--- src/rtl/misr_ora_if.sv ---
// misr_ora handshake/result bundle between the BIST datapath and the MISR ORA.
// Carries per-pattern responses in and signatures/result out.
interface misr_ora_if #(
  parameter int OUT_BITS = 32,
  parameter int CNT_BITS = 16
);
  logic                START;
  logic                VALID;
  logic                LAST;
  logic [OUT_BITS-1:0] CUT_OP;
  logic [OUT_BITS-1:0] FF_OP;
  logic [OUT_BITS-1:0] SIG_CUT;
  logic [OUT_BITS-1:0] SIG_FF;
  logic [CNT_BITS-1:0] PAT_COUNT;
  logic                DONE;
  logic                RES;

  modport master (
    output START, VALID, LAST, CUT_OP, FF_OP,
    input  SIG_CUT, SIG_FF, PAT_COUNT, DONE, RES
  );

  modport slave (
    input  START, VALID, LAST, CUT_OP, FF_OP,
    output SIG_CUT, SIG_FF, PAT_COUNT, DONE, RES
  );
endinterface

--- src/rtl/misr_ora.sv ---
// misr_ora: dual Galois MISR output response analyzer with end-of-session compare.
// Optional MISR_DIRECT_CMP_EN adds a sticky per-pattern mismatch flag (no aliasing).
module misr_ora #(
  parameter int                 OUT_BITS = 32,
  parameter logic [OUT_BITS-1:0] POLY    = 32'h0040_0007,
  parameter logic [OUT_BITS-1:0] SEED    = '0,
  parameter int                 CNT_BITS = 16
) (
  input  logic     clk,
  input  logic     rst,
  misr_ora_if.slave bus
);

  typedef enum logic [1:0] {
    S_IDLE,
    S_COMPACT,
    S_CMP,
    S_DONE
  } state_t;

  state_t              r_state;
  state_t              w_next;
  logic                w_reseed;
  logic                w_compact;
  logic                w_cmp;
  logic [OUT_BITS-1:0] r_sig_cut;
  logic [OUT_BITS-1:0] r_sig_ff;
  logic [CNT_BITS-1:0] r_cnt;
  logic                r_res;
  logic                w_diff;

  function automatic logic [OUT_BITS-1:0] f_misr(
    input logic [OUT_BITS-1:0] s,
    input logic [OUT_BITS-1:0] d
  );
    return {s[OUT_BITS-2:0], 1'b0}
         ^ (s[OUT_BITS-1] ? POLY : '0)
         ^ d;
  endfunction

  always_ff @(posedge clk) begin
    if (rst) r_state <= S_IDLE;
    else     r_state <= w_next;
  end

  // START overrides everything, including a coincident VALID.
  always_comb begin
    w_next    = r_state;
    w_reseed  = 1'b0;
    w_compact = 1'b0;
    w_cmp     = 1'b0;
    if (bus.START) begin
      w_reseed = 1'b1;
      w_next   = S_COMPACT;
    end else begin
      unique case (r_state)
        S_IDLE: w_next = S_IDLE;
        S_COMPACT: begin
          if (bus.VALID) begin
            w_compact = 1'b1;
            if (bus.LAST) w_next = S_CMP;
          end
        end
        S_CMP: begin
          w_cmp  = 1'b1;
          w_next = S_DONE;
        end
        S_DONE: w_next = S_DONE;
        default: w_next = S_IDLE;
      endcase
    end
  end

`ifdef MISR_DIRECT_CMP_EN
  logic r_flag;

  always_ff @(posedge clk) begin
    if (rst || w_reseed)
      r_flag <= 1'b0;
    else if (w_compact && (bus.CUT_OP != bus.FF_OP))
      r_flag <= 1'b1;
  end

  assign w_diff = (r_sig_cut != r_sig_ff) | r_flag;
`else
  assign w_diff = (r_sig_cut != r_sig_ff);
`endif

  always_ff @(posedge clk) begin
    if (rst) begin
      r_sig_cut <= SEED;
      r_sig_ff  <= SEED;
      r_cnt     <= '0;
      r_res     <= 1'b0;
    end else if (w_reseed) begin
      r_sig_cut <= SEED;
      r_sig_ff  <= SEED;
      r_cnt     <= '0;
    end else if (w_compact) begin
      r_sig_cut <= f_misr(r_sig_cut, bus.CUT_OP);
      r_sig_ff  <= f_misr(r_sig_ff, bus.FF_OP);
      if (r_cnt != '1) r_cnt <= r_cnt + CNT_BITS'(1);
    end else if (w_cmp) begin
      r_res <= w_diff;
    end
  end

  assign bus.SIG_CUT   = r_sig_cut;
  assign bus.SIG_FF    = r_sig_ff;
  assign bus.PAT_COUNT = r_cnt;
  assign bus.DONE      = (r_state == S_DONE);
  assign bus.RES       = r_res;

endmodule
--- src/flat_wrapper.sv ---
// flat-port wrapper written by rule: the top's interface ports become plain ports
module misr_ora_flat 
#(
  parameter int                 OUT_BITS = 32,
  parameter logic [OUT_BITS-1:0] POLY    = 32'h0040_0007,
  parameter logic [OUT_BITS-1:0] SEED    = '0,
  parameter int                 CNT_BITS = 16
)
  (clk, rst, bus_START, bus_VALID, bus_LAST, bus_CUT_OP, bus_FF_OP, bus_SIG_CUT, bus_SIG_FF, bus_PAT_COUNT, bus_DONE, bus_RES);
  misr_ora_if #(.OUT_BITS(OUT_BITS), .CNT_BITS(CNT_BITS)) bus_i ();
  input  logic clk;
  input  logic rst;
  input wire logic [$bits(bus_i.START)-1:0] bus_START;
  input wire logic [$bits(bus_i.VALID)-1:0] bus_VALID;
  input wire logic [$bits(bus_i.LAST)-1:0] bus_LAST;
  input wire logic [$bits(bus_i.CUT_OP)-1:0] bus_CUT_OP;
  input wire logic [$bits(bus_i.FF_OP)-1:0] bus_FF_OP;
  output wire logic [$bits(bus_i.SIG_CUT)-1:0] bus_SIG_CUT;
  output wire logic [$bits(bus_i.SIG_FF)-1:0] bus_SIG_FF;
  output wire logic [$bits(bus_i.PAT_COUNT)-1:0] bus_PAT_COUNT;
  output wire logic [$bits(bus_i.DONE)-1:0] bus_DONE;
  output wire logic [$bits(bus_i.RES)-1:0] bus_RES;
  assign bus_i.START = bus_START;
  assign bus_i.VALID = bus_VALID;
  assign bus_i.LAST = bus_LAST;
  assign bus_i.CUT_OP = bus_CUT_OP;
  assign bus_i.FF_OP = bus_FF_OP;
  assign bus_SIG_CUT = bus_i.SIG_CUT;
  assign bus_SIG_FF = bus_i.SIG_FF;
  assign bus_PAT_COUNT = bus_i.PAT_COUNT;
  assign bus_DONE = bus_i.DONE;
  assign bus_RES = bus_i.RES;
  misr_ora #(.OUT_BITS(OUT_BITS), .POLY(POLY), .SEED(SEED), .CNT_BITS(CNT_BITS)) u_core (.clk(clk), .rst(rst), .bus(bus_i));
endmodule
--- config.mk ---
export PLATFORM = ihp-sg13g2
export DESIGN_NAME = misr_ora_flat
export DESIGN_NICKNAME = d
export VERILOG_FILES = /design/src/rtl/misr_ora_if.sv /design/src/rtl/misr_ora.sv /design/src/flat_wrapper.sv
export SDC_FILE = /design/constraint.sdc
export NUM_CORES = 1
export LEC_CHECK = 0
export BUFFER_PORTS_ARGS = -buffer_cell sg13g2_buf_2
export CORE_MARGIN = 20
export CORE_UTILIZATION = 40
export DETAILED_ROUTE_END_ITERATION = 8
export GPL_TIMING_DRIVEN = 1
export PLACE_DENSITY = 0.73
export SLEW_MARGIN = 20
export SYNTH_ARGS = -nofsm -noshare
export SYNTH_HDL_FRONTEND = slang
export SYNTH_SLANG_ARGS = --single-unit
export TNS_END_PERCENT = 5
--- constraint.sdc ---
create_clock -name clk -period 1.5 [get_ports clk]
set_clock_uncertainty 0.1 [all_clocks]
set_input_delay 0.15 -clock clk [delete_from_list [all_inputs] [get_ports clk]]
set_output_delay 0.15 -clock clk [all_outputs]
set_load 0.05 [all_outputs]
Word level (Yosys, flattened, before mapping) --
Cells that the tools add are included.
Word-level totals: output and inout bits 82, input bits 69, logic and storage cells 42, flip-flop bits (word level) 83
Operators by class: equal/unequal tests 9, reduce and logical (&&, ||, !) cells 8, bitwise logic cells 6, $add $sub $neg 1, muxes and demuxes 12
Operator list (number):
- $xor A32 B32 Y32 | 4
- $mux W23 | 2
- $ne A32 B32 Y1 | 1
- $add A16 B1 Y16 const B | 1
- $ne A16 B16 Y1 const B | 1
- $mux W1 | 7
- $ne A3 B3 Y1 const B | 2
- $pmux W2 S3 | 1
- $reduce_and A2 Y1 | 3
- $reduce_or A2 Y1 | 3
- $eq A2 B2 Y1 const B | 2
- $mux W2 | 2
- $ne A2 B2 Y1 const B | 2
- $reduce_and A3 Y1 | 1
- $eq A2 B1 Y1 const B | 1
- $logic_not A2 Y1 | 1
- $not A1 Y1 | 2

Longest topological paths before layout --
Gate-level depths: netlist of run 1.
depth in word-level cells 5, depth in mapped cells 7, mapped depth without buffers 5

Worst setup path after synthesis of run 1 --
No wires, ideal clock.
path kind register to register, start register u_core.r_cnt[1] (netlist: u_core.bus.PAT_COUNT[1]), end register u_core.r_cnt[13] (netlist: u_core.bus.PAT_COUNT[13]), stages on the path, launching flop included 8, slack 62 ps, data required time 1282 ps, clock period less this slack 1438 ps, data arrival time 1220 ps, cell sequence dfrbpq_1 > and4_1 > buf_2 > nand3_1 > buf_4 > nor4_2 > or2_1 > and3_1
On the way: cells in the longest elaborated chain, start to end 2, elaborated cells on any way between the ends 3, those cells by class add/sub: 1; eq/ne: 1; reduce/logical: 1
RTL lines:
- start: declaration | RTL line misr_ora.sv:28 | logic [CNT_BITS-1:0] r_cnt;
- start signal: assignment | RTL line misr_ora.sv:102 | if (r_cnt != '1) r_cnt <= r_cnt + CNT_BITS'(1);
- parallel branches: the longest is 2 deep, another holds $add A16 B1 Y16
Parallel ways; which one is timed is not known. A chain may end at the register's enable or synchronous reset.

Worst setup path after layout of run 1 --
start register u_core.r_cnt[1] (netlist: u_core.bus.PAT_COUNT[1]), end register u_core.r_cnt[11] (netlist: u_core.bus.PAT_COUNT[11])
Same word-level chain as after synthesis.

==> results of run 1 <==
-- layer usage --
layer	routed length [microns]	track usage (%)	up-vias
Metal1	-	-	2283
Metal5	0	0	-
Metal3	8780	12.6	68
Metal2	11600	21.5	1890
Metal4	242	0.161	0
-- repair_timing --
item | CTS | global route
setup buffers | 0 | 2
hold endpoints to repair | 46 | 1
setup endpoints to repair | 0 | 5
hold buffers | 46 | 1
-- registers in the layout (all words and copies together), names as in the netlist --
signal and count:
u_core.bus.SIG_FF 32, u_core.bus.PAT_COUNT 16, u_core.r_state 2, u_core.bus.RES 1
u_core.bus.SIG_CUT 32
-- path summary, 6_finish.rpt --
check                          start                  endpoint  cells after the start  slack, ps
min reg2reg        u_core.r_state[1]         u_core.r_state[1]                      2        240
max          u_core.bus.PAT_COUNT[1]  u_core.bus.PAT_COUNT[11]                      8         80
max reg2reg  u_core.bus.PAT_COUNT[1]  u_core.bus.PAT_COUNT[11]                      8         80
min                    bus_FF_OP[19]     u_core.bus.SIG_FF[19]                      4          7
-- power breakdown --
group	internal, mW	switching [mW]	total [mW]
sequential	3.04	0.0276	3.07
clock	1.62	0.730	2.35
combinational	0.215	0.229	0.445
total	4.87	0.987	5.86
-- synth_stat cells, types with 4 or more instances --
master,number,area [sq um]
nor2_1,131,951
dfrbpq_1,83,4070
nor3_1,68,617
xor2_1,67,973
xnor2_1,41,595
buf_1,21,152
nand2_1,21,152
a21oi_1,13,118
nand3_1,12,109
buf_2,7,63.5
inv_1,7,38.1
nand4_1,7,76.2
nor4_1,6,65.3
and2_1,5,45.4
o21ai_1,4,36.3
or2_1,4,36.3
-- final cells by class --
cell class	count	share of cell area, %
inverter	7	0.319
timing repair buffer	242	20.7
clock buffer	17	6.28
clock inverter	13	0.593
tie	83	5.04
multi-input combinational	390	33.0
sequential	83	34.1
-- logic make-up (layout without fill, tap and decap cells) --
| kind of cell | after synthesis | in the layout |
|---|---|---|
| and+or+nand+nor | 261 | 261 |
| xor gates and xnor gates | 108 | 108 |
| DFF | 83 | 83 |
| buffers and inverters | 36 | 279 |
| AOI/OAI and AO/OA | 19 | 19 |
| muxes | 2 | 2 |
| other | 1 | 83 |
-- worst min-delay path, stage by stage --
cell	delay (ps)
buf_2	60
xor2_1	60
nor2_1	60
nor3_1	40
-- stage by stage --
step / util, % / hold WS [ps]
finish: 59.5 / 6.95
global route: 59.5 / 5.35
CTS: 59.3 / 0.0666
global placement: 51.5 / 199
detailed placement: 51.5 / 213
floorplan: - / 103
==> flow_summary.ini, run 1 <==
[job]
maxCapViolCount = 0

[critical_path]
cp_max_fo = 6
cp.arrival_ps = 1490
crit_path_cell_trace = and4_1, nand3_1, buf_4, buf_1, buf_1, nor3_2, and3_1, nor3_1
critPathMostFrequentCell = buf_1
crit_buf_inv = 3
startpoint_type = flop
crit_family = simple AND/OR/NAND/NOR gates
required_ps = 1570
critical_path_class = flop to flop
slowest_stage = dfrbpq_1
max_stage_delay_ps = 240
endpoint_kind = flop

[global_routing]
grt_max_degree = 17
overflow = 0
grt_pass1_wl_mm = 31.2
antenna_found_initial = 0
grtUsageTotal_pct = 8.28
grt_pass1_vias = 4521

[synth]
syn_avg_cell_area_sq_um = 16.3
synth.area.mux_share_pct = 0.438
netlist_area_sq_um = 8290
synth_xor_area_share_pct = 18.9
synth-simple-area-share_pct = 26.1
synth_compound_area_share_pct = 2.19
synth_cell_type_count = 26
synth_comb_area_leader = simple AND/OR/NAND/NOR gates
yosys_warnings = 1
ys_ff_latch = 83
synthFlopType = dfrbpq_1
synth-seq-area-share_pct = 49.1
synth_cells = 510

[timing]
setup_viol = 0
timing.final.crit_share_pct = 94.6
drv_fanout = 1
setup_slack_ps = 81.0
rsz0062_at_grt = no
final_hold_viol_count = 0
max-slew-margin-rel_pct = 87.8
totalNegativeSetupSlack_ps = 0
slew_violations = 0
fmax_ghz = 0.705
tightest_slew_ps = 305
finalCriticalPeriod_ps = 1420

[hold_path]
hold_path_class = primary input to flop

[final_layout]
fillCellCount = 1089
num_antenna_cells = 0
fin_area_sq_um = 11900
layout_commonest_cell = buf_2
multi_input_area_sq_um = 3950
seqCellArea_sq_um = 4070
syn_to_final_growth_pct = 44.1
final_cell_mix = buf_2, nor2_1, dfrbpq_1, tiehi, nor3_1
nets = 893
layout-drive-gt1-share_pct = 21.0
final_cell_count_no_fill = 835

[floorplanning]
io_pins = 151
design.core.area_sq_um = 20100
taps = 0
die_area_sq_um = 33800
start_util_pct = 41.3
fp.dieH_microns = 184
chipWidth_microns = 184
num_rows = 37

[placement]
placed_area_sq_um = 10300
place_congestion = 0.573
pre_cts_slack_ps = 57.0
dp_hpwl_mm = 16.5
port_buffers = 150
place_inst = 756

[pwr]
total_power_mw = 5.86
ir_drop_mv = 6.17
p_per_area_nw_per_um2 = 491
p_leak_nw = 582

[cts]
cts_tree = built
cts_root_buf = buf_8
clock_sinks = 83
clk-insertion-delay-late_ps = 290
clk_pin_slew_ps = 30
htree_levels = 4
cts_buffers = 17
clk_path_buf_depth = 2
cts_resized = 0

[routing]
routed_wl_mm = 20.6
viasPerCell = 5.08
drc = 0
wl_per_cell_microns = 24.7
final_antenna_net_count = 0
drt_iter0_drc = 189
num_vias = 4241
first_pass_iters = 4

[outcome]
violations = max-fanout violations
status = finished, violations left
No activity file was read; power rests on OpenSTA's default activity.
==> inputs of run 2 (changes only) <==
--- a/config.mk
+++ b/config.mk
@@ -10,7 +10,7 @@
 export CORE_UTILIZATION = 40
 export DETAILED_ROUTE_END_ITERATION = 8
 export GPL_TIMING_DRIVEN = 1
-export PLACE_DENSITY = 0.73
+export PLACE_DENSITY = 0.68
 export SLEW_MARGIN = 20
 export SYNTH_ARGS = -nofsm -noshare
 export SYNTH_HDL_FRONTEND = slang
==> run 2 against run 1 <==
  * The run still ends with max-fanout violations unresolved
  * Critical endpoint is now u_core.bus.PAT_COUNT[13]
  * Highest routed layer unchanged
  * Count of clock-buffer cells in the layout unchanged
  * Flip-flop and latch count did not move
  * Global-route usage up 0.12 points
  * Setup slack improved by 55 ps
  * Core utilization is 0.35 points lower
  * Maximum frequency increased by 4.0%
  * Critical path type unchanged
  * Die area unchanged
  * Hold slack gained 3.8 ps
==> flow_summary.ini, run 2 (same netlist as run 1, synthesis figures left out) <==
[final_layout]
final_cell_mix = buf_2, nor2_1, dfrbpq_1, tiehi, nor3_1
fin_area_sq_um = 11900
layout-drive-gt1-share_pct = 22.2
nets = 886
layout_commonest_cell = buf_2
syn_to_final_growth_pct = 43.2
num_antenna_cells = 0

[critical_path]
startpoint_type = flop
reg2reg_depth = 6
critical_path_class = flop to flop
cp_max_fo = 4
r2r_end = u_core.bus.PAT_COUNT[13]
cp.arrival_ps = 1450
r2r_slack_ps = 140
rr_startpoint = u_core.bus.PAT_COUNT[5]
endpoint_kind = flop
required_ps = 1580

[timing]
max-slew-margin-rel_pct = 88.9
finalCriticalPeriod_ps = 1360
setup_viol = 0
hold_ws_ps = 10.8
totalNegativeSetupSlack_ps = 0
final_hold_viol_count = 0
fmax_ghz = 0.733
tightest_slew_ps = 278
drv_fanout = 1
rsz0062_at_grt = no
timing.final.crit_share_pct = 90.9
slew_violations = 0

[routing]
metal3_length_mm = 8.91
first_pass_iters = 4
drt_iter0_drc = 223
wl_per_cell_microns = 25.0
final_antenna_net_count = 0
num_vias = 4232
metal2_length_mm = 11.4
route.metal4.wl_microns = 452
routed_wl_mm = 20.7
drc = 0
topRoutingLayerUsed = Metal4
viasPerCell = 5.11

[pwr]
ir_drop_mv = 6.15
p_seq_share_pct = 52.2
comb_power_share_pct = 7.5
p_per_area_nw_per_um2 = 495
p_int_mw = 4.87
p_leak_nw = 585
clkPwrFrac_pct = 40.3
power.switching_mw = 1.00
swShare_pct = 17.1

[job]
maxCapViolCount = 0

[floorplanning]
design.core.area_sq_um = 20100
taps = 0
io_pins = 151
fp.dieH_microns = 184
num_rows = 37
chipWidth_microns = 184
die_area_sq_um = 33800
start_util_pct = 41.3

[placement]
dp_hpwl_mm = 16.9
placed_area_sq_um = 10400
place_congestion = 0.560
port_buffers = 150

[global_routing]
grt_pass1_vias = 4529
overflow = 0
grt_max_degree = 17
grtUsageTotal_pct = 8.40
antenna_found_initial = 0
grt_pass1_wl_mm = 31.6

[cts]
htree_levels = 4
clk_path_buf_depth = 2
clk-insertion-delay-late_ps = 300
clk_pin_slew_ps = 30
cts_buffers = 17
cts_root_buf = buf_8
cts_tree = built
clock_sinks = 83
postCtsSetupRepairBufs = 0

[hold_path]
min-delay-start = bus_CUT_OP[15]
holdPathEnd = u_core.bus.SIG_CUT[15]
whs_path_depth = 4
hold_path_class = primary input to flop

[outcome]
status = finished, violations left
violations = max-fanout violations
run 2: changes by cell type in the layout (fill, tap and decap cells not counted), sizes merged:
| cell | change |
|---|---|
| buf | +3 |
| dlygate4sd3 | -10 |
run 2: worst max-delay path, cell delays in order (launching register included):
cell	delay, ps
dfrbpq_1	230
nand3_1	200
buf_1	140
or2_1	160
nor4_2	190
or2_1	120
and3_1	110
run 2: power groups by stage:
| stage | logic [mW] | clock network [mW] | registers (mW) |
|---|---|---|---|
| 3_3_place_gp | 0.371 | 0 | 3.09 |
| 5_1_grt | 0.480 | 2.50 | 3.07 |
| 6_report | 0.438 | 2.37 | 3.06 |
| 3_5_place_dp | 0.376 | 0 | 3.09 |
| 4_1_cts | 0.436 | 2.40 | 3.06 |
| 2_1_floorplan | 0.175 | 0 | 3.13 |
run 2: stage by stage:
stage,total power [mW],std cells,util (%),worst slack (ps)
2_1_floorplan,3.31,592,-,61.9
3_3_place_gp,3.46,761,52.0,189
3_5_place_dp,3.47,761,52.0,143
4_1_cts,5.90,828,59.1,153
5_1_grt,6.04,828,59.1,30.4
6_report,5.87,828,59.1,136
run 2: what timing repair did:
action,in CTS,in global routing
hold endpoints to repair,37,0
hold buffers,37,0
resized for setup,0,0
run 2: final cells by class:
cell class | count | area [sq um]
Timing Repair Buffer | 235 | 2400
Inverter | 7 | 38.1
Clock inverter | 13 | 70.8
Tie cell | 83 | 602
Clock buffer | 17 | 749
Sequential cell | 83 | 4070
Multi-Input combinational cell | 390 | 3950
Fill cell | 1099 | 8200
run 2: how the worst max path moves through the flow:
stage | from | end | slack (ps) | cells past startpoint
final | u_core.bus.PAT_COUNT[5] | u_core.bus.PAT_COUNT[13] | 140 | 6
after global routing | u_core.bus.PAT_COUNT[5] | u_core.bus.PAT_COUNT[14] | 30 | 6
after CTS | u_core.bus.PAT_COUNT[5] | u_core.bus.PAT_COUNT[13] | 150 | 6
after detailed placement | u_core.bus.SIG_FF[16] | u_core.bus.RES | 140 | 6
after global placement | bus_START | u_core.bus.SIG_FF[12] | 190 | 7
after floorplan | u_core.bus.PAT_COUNT[1] | u_core.bus.PAT_COUNT[13] | 60 | 7
run 2: per-layer routing:
| layer | track usage, % | vias up |
|---|---|---|
| Metal1 | - | 2280 |
| Metal2 | 21.8 | 1876 |
| Metal3 | 12.8 | 76 |
| Metal4 | 0 | 0 |
| Metal5 | 0 | - |
==> inputs of run 3 (changes only) <==
--- a/config.mk
+++ b/config.mk
@@ -7,10 +7,12 @@
 export LEC_CHECK = 0
 export BUFFER_PORTS_ARGS = -buffer_cell sg13g2_buf_2
 export CORE_MARGIN = 20
-export CORE_UTILIZATION = 40
+export CORE_UTILIZATION = 49
+export CTS_BUF_LIST = sg13g2_buf_8
 export DETAILED_ROUTE_END_ITERATION = 8
 export GPL_TIMING_DRIVEN = 1
-export PLACE_DENSITY = 0.68
+export MAX_ROUTING_LAYER = Metal4
+export PLACE_DENSITY = 0.8
 export SLEW_MARGIN = 20
 export SYNTH_ARGS = -nofsm -noshare
 export SYNTH_HDL_FRONTEND = slang
==> run 3 against run 2 <==
  * The flow still finishes with violations (max-fanout violations)
  * Maximum frequency decreased by 2.5%
  * Critical path depth did not move
  * Clock power is 39% lower
  * First-iteration DRC count fell by 12%
  * Core utilization grew 7.8 points
  * Routed wire length is 7.6% lower
  * Count of clock-buffer cells in the layout unchanged
  * Via count is 4.5% lower
  * Critical endpoint unchanged
  * Largest cell class unchanged
  * Highest routed layer unchanged
==> flow_summary.ini, run 3 (same netlist as run 1, synthesis figures left out) <==
[timing]
setup_slack_ps = 102
finalCriticalPeriod_ps = 1400
timing.final.crit_share_pct = 93.2
slew_violations = 0
setup_viol = 0
rsz0062_at_grt = no
drv_fanout = 1
max-slew-margin-rel_pct = 89.2
fmax_ghz = 0.715
final_hold_viol_count = 0
totalNegativeSetupSlack_ps = 0
tightest_slew_ps = 271

[placement]
port_buffers = 150
dp_hpwl_mm = 15.9
place_congestion = 0.702
pre_cts_slack_ps = 96.2

[routing]
first_pass_iters = 5
metal3_length_mm = 8.44
wl_per_cell_microns = 24.4
num_vias = 4040
routed_wl_mm = 19.2
drt_iter0_drc = 197
final_antenna_net_count = 0
drc = 0
viasPerCell = 5.14
route.metal4.wl_microns = 489
metal2_length_mm = 10.2

[global_routing]
grt_pass1_vias = 4301
grtUsageTotal_pct = 12.5
grt_max_degree = 17
grt_pass1_wl_mm = 29.3
antenna_found_initial = 0
overflow = 0

[critical_path]
critical_path_class = flop to flop
endpoint_kind = flop
cp_max_fo = 6
required_ps = 1510
reg2reg_depth = 6
r2r_end = u_core.bus.PAT_COUNT[13]
r2r_slack_ps = 100
cp.arrival_ps = 1410
crit_path_cell_trace = and4_1, nand3_1, buf_4, nor4_2, or2_1, and3_1
startpoint_type = flop
rr_startpoint = u_core.bus.PAT_COUNT[1]
slowest_stage = and4_1
max_stage_delay_ps = 250

[floorplanning]
taps = 0
fp.dieH_microns = 170
die_area_sq_um = 28900
design.core.area_sq_um = 16200
chipWidth_microns = 170
num_rows = 33
start_util_pct = 51.3
io_pins = 151

[hold_path]
hold_path_class = primary input to flop
holdPathEnd = u_core.r_state[1]
whs_path_depth = 3
min-delay-start = bus_LAST

[pwr]
ir_drop_mv = 10.8
p_per_area_nw_per_um2 = 450
p_leak_nw = 390

[cts]
clk_pin_slew_ps = 30
htree_levels = 4
cts_buffers = 17
cts_root_buf = buf_8
clock_sinks = 83
cts_resized = 0
clk_path_buf_depth = 2
cts_tree = built
clk-insertion-delay-late_ps = 220

[final_layout]
nets = 844
fillCellCount = 809
final_cell_mix = buf_2, nor2_1, dfrbpq_1, tiehi, nor3_1
layout_commonest_cell = buf_2
final_util_pct = 66.9
layout-drive-gt1-share_pct = 22.1
num_antenna_cells = 0
syn_to_final_growth_pct = 30.5

[job]
maxCapViolCount = 0

[outcome]
violations = max-fanout violations
status = finished, violations left
run 3: changes by cell type in the layout (fill, tap and decap cells not counted), sizes merged:
| cell | change |
|---|---|
| buf | -6 |
| dlygate4sd3 | -36 |
run 3: final cells by class:
class | instances | area [sq um] | share of cell area [%]
inverters | 7 | 38.1 | 0.352
multi-input cells | 390 | 3950 | 36.5
clock inverters | 13 | 70.8 | 0.654
tie cells | 83 | 602 | 5.57
repair buffers | 193 | 1690 | 15.6
clock buffers | 17 | 401 | 3.71
flip-flops and latches | 83 | 4070 | 37.6
run 3: where the power goes:
part	switching, mW	total [mW]	internal [mW]
logic	0.216	0.368	0.152
registers	0.0270	3.06	3.04
clock network	0.585	1.44	0.851
run 3: critical path, delay by kind of cell, from the launching register on:
kind	cells	cell delay, ps
AND/OR/NAND/NOR	5	830
flip-flops	1	240
buffers and inverters	1	120
run 3: timing repair:
action                                 CTS  global route
endpoints found under the hold margin    1             0
setup endpoints to repair                0             9
setup buffers                            0             2
hold buffers                             1             0
run 3: how the worst max path moves through the flow:
stage,endpoint,slack (ps),startpoint
after CTS,u_core.bus.PAT_COUNT[5],50,u_core.bus.PAT_COUNT[1]
final,u_core.bus.PAT_COUNT[13],100,u_core.bus.PAT_COUNT[1]
after global routing,u_core.bus.PAT_COUNT[3],10,u_core.bus.PAT_COUNT[13]
after detailed placement,u_core.bus.PAT_COUNT[5],100,u_core.bus.PAT_COUNT[1]
after floorplan,u_core.bus.PAT_COUNT[13],60,u_core.bus.PAT_COUNT[1]
after global placement,u_core.bus.RES,130,u_core.bus.SIG_FF[16]
run 3: layer usage:
metal | global-route usage [%] | up-vias | share of wire (%)
Metal2 | 22.7 | 1781 | 53
Metal1 | - | 2176 | -
Metal5 | - | - | 0
Metal4 | 0.175 | 0 | 2.6
Metal3 | 14.1 | 83 | 44
run 3: per-stage QoR:
step	power [mW]	instances	hold slack [ps]	instance area (sq um)
final	4.87	786	39.3	10800
after global routing	5.00	786	26.6	10800
after CTS	4.89	784	23.3	10800
after detailed placement	3.45	753	200	10300
after global placement	3.45	753	200	10300
after floorplan	3.31	592	103	8880
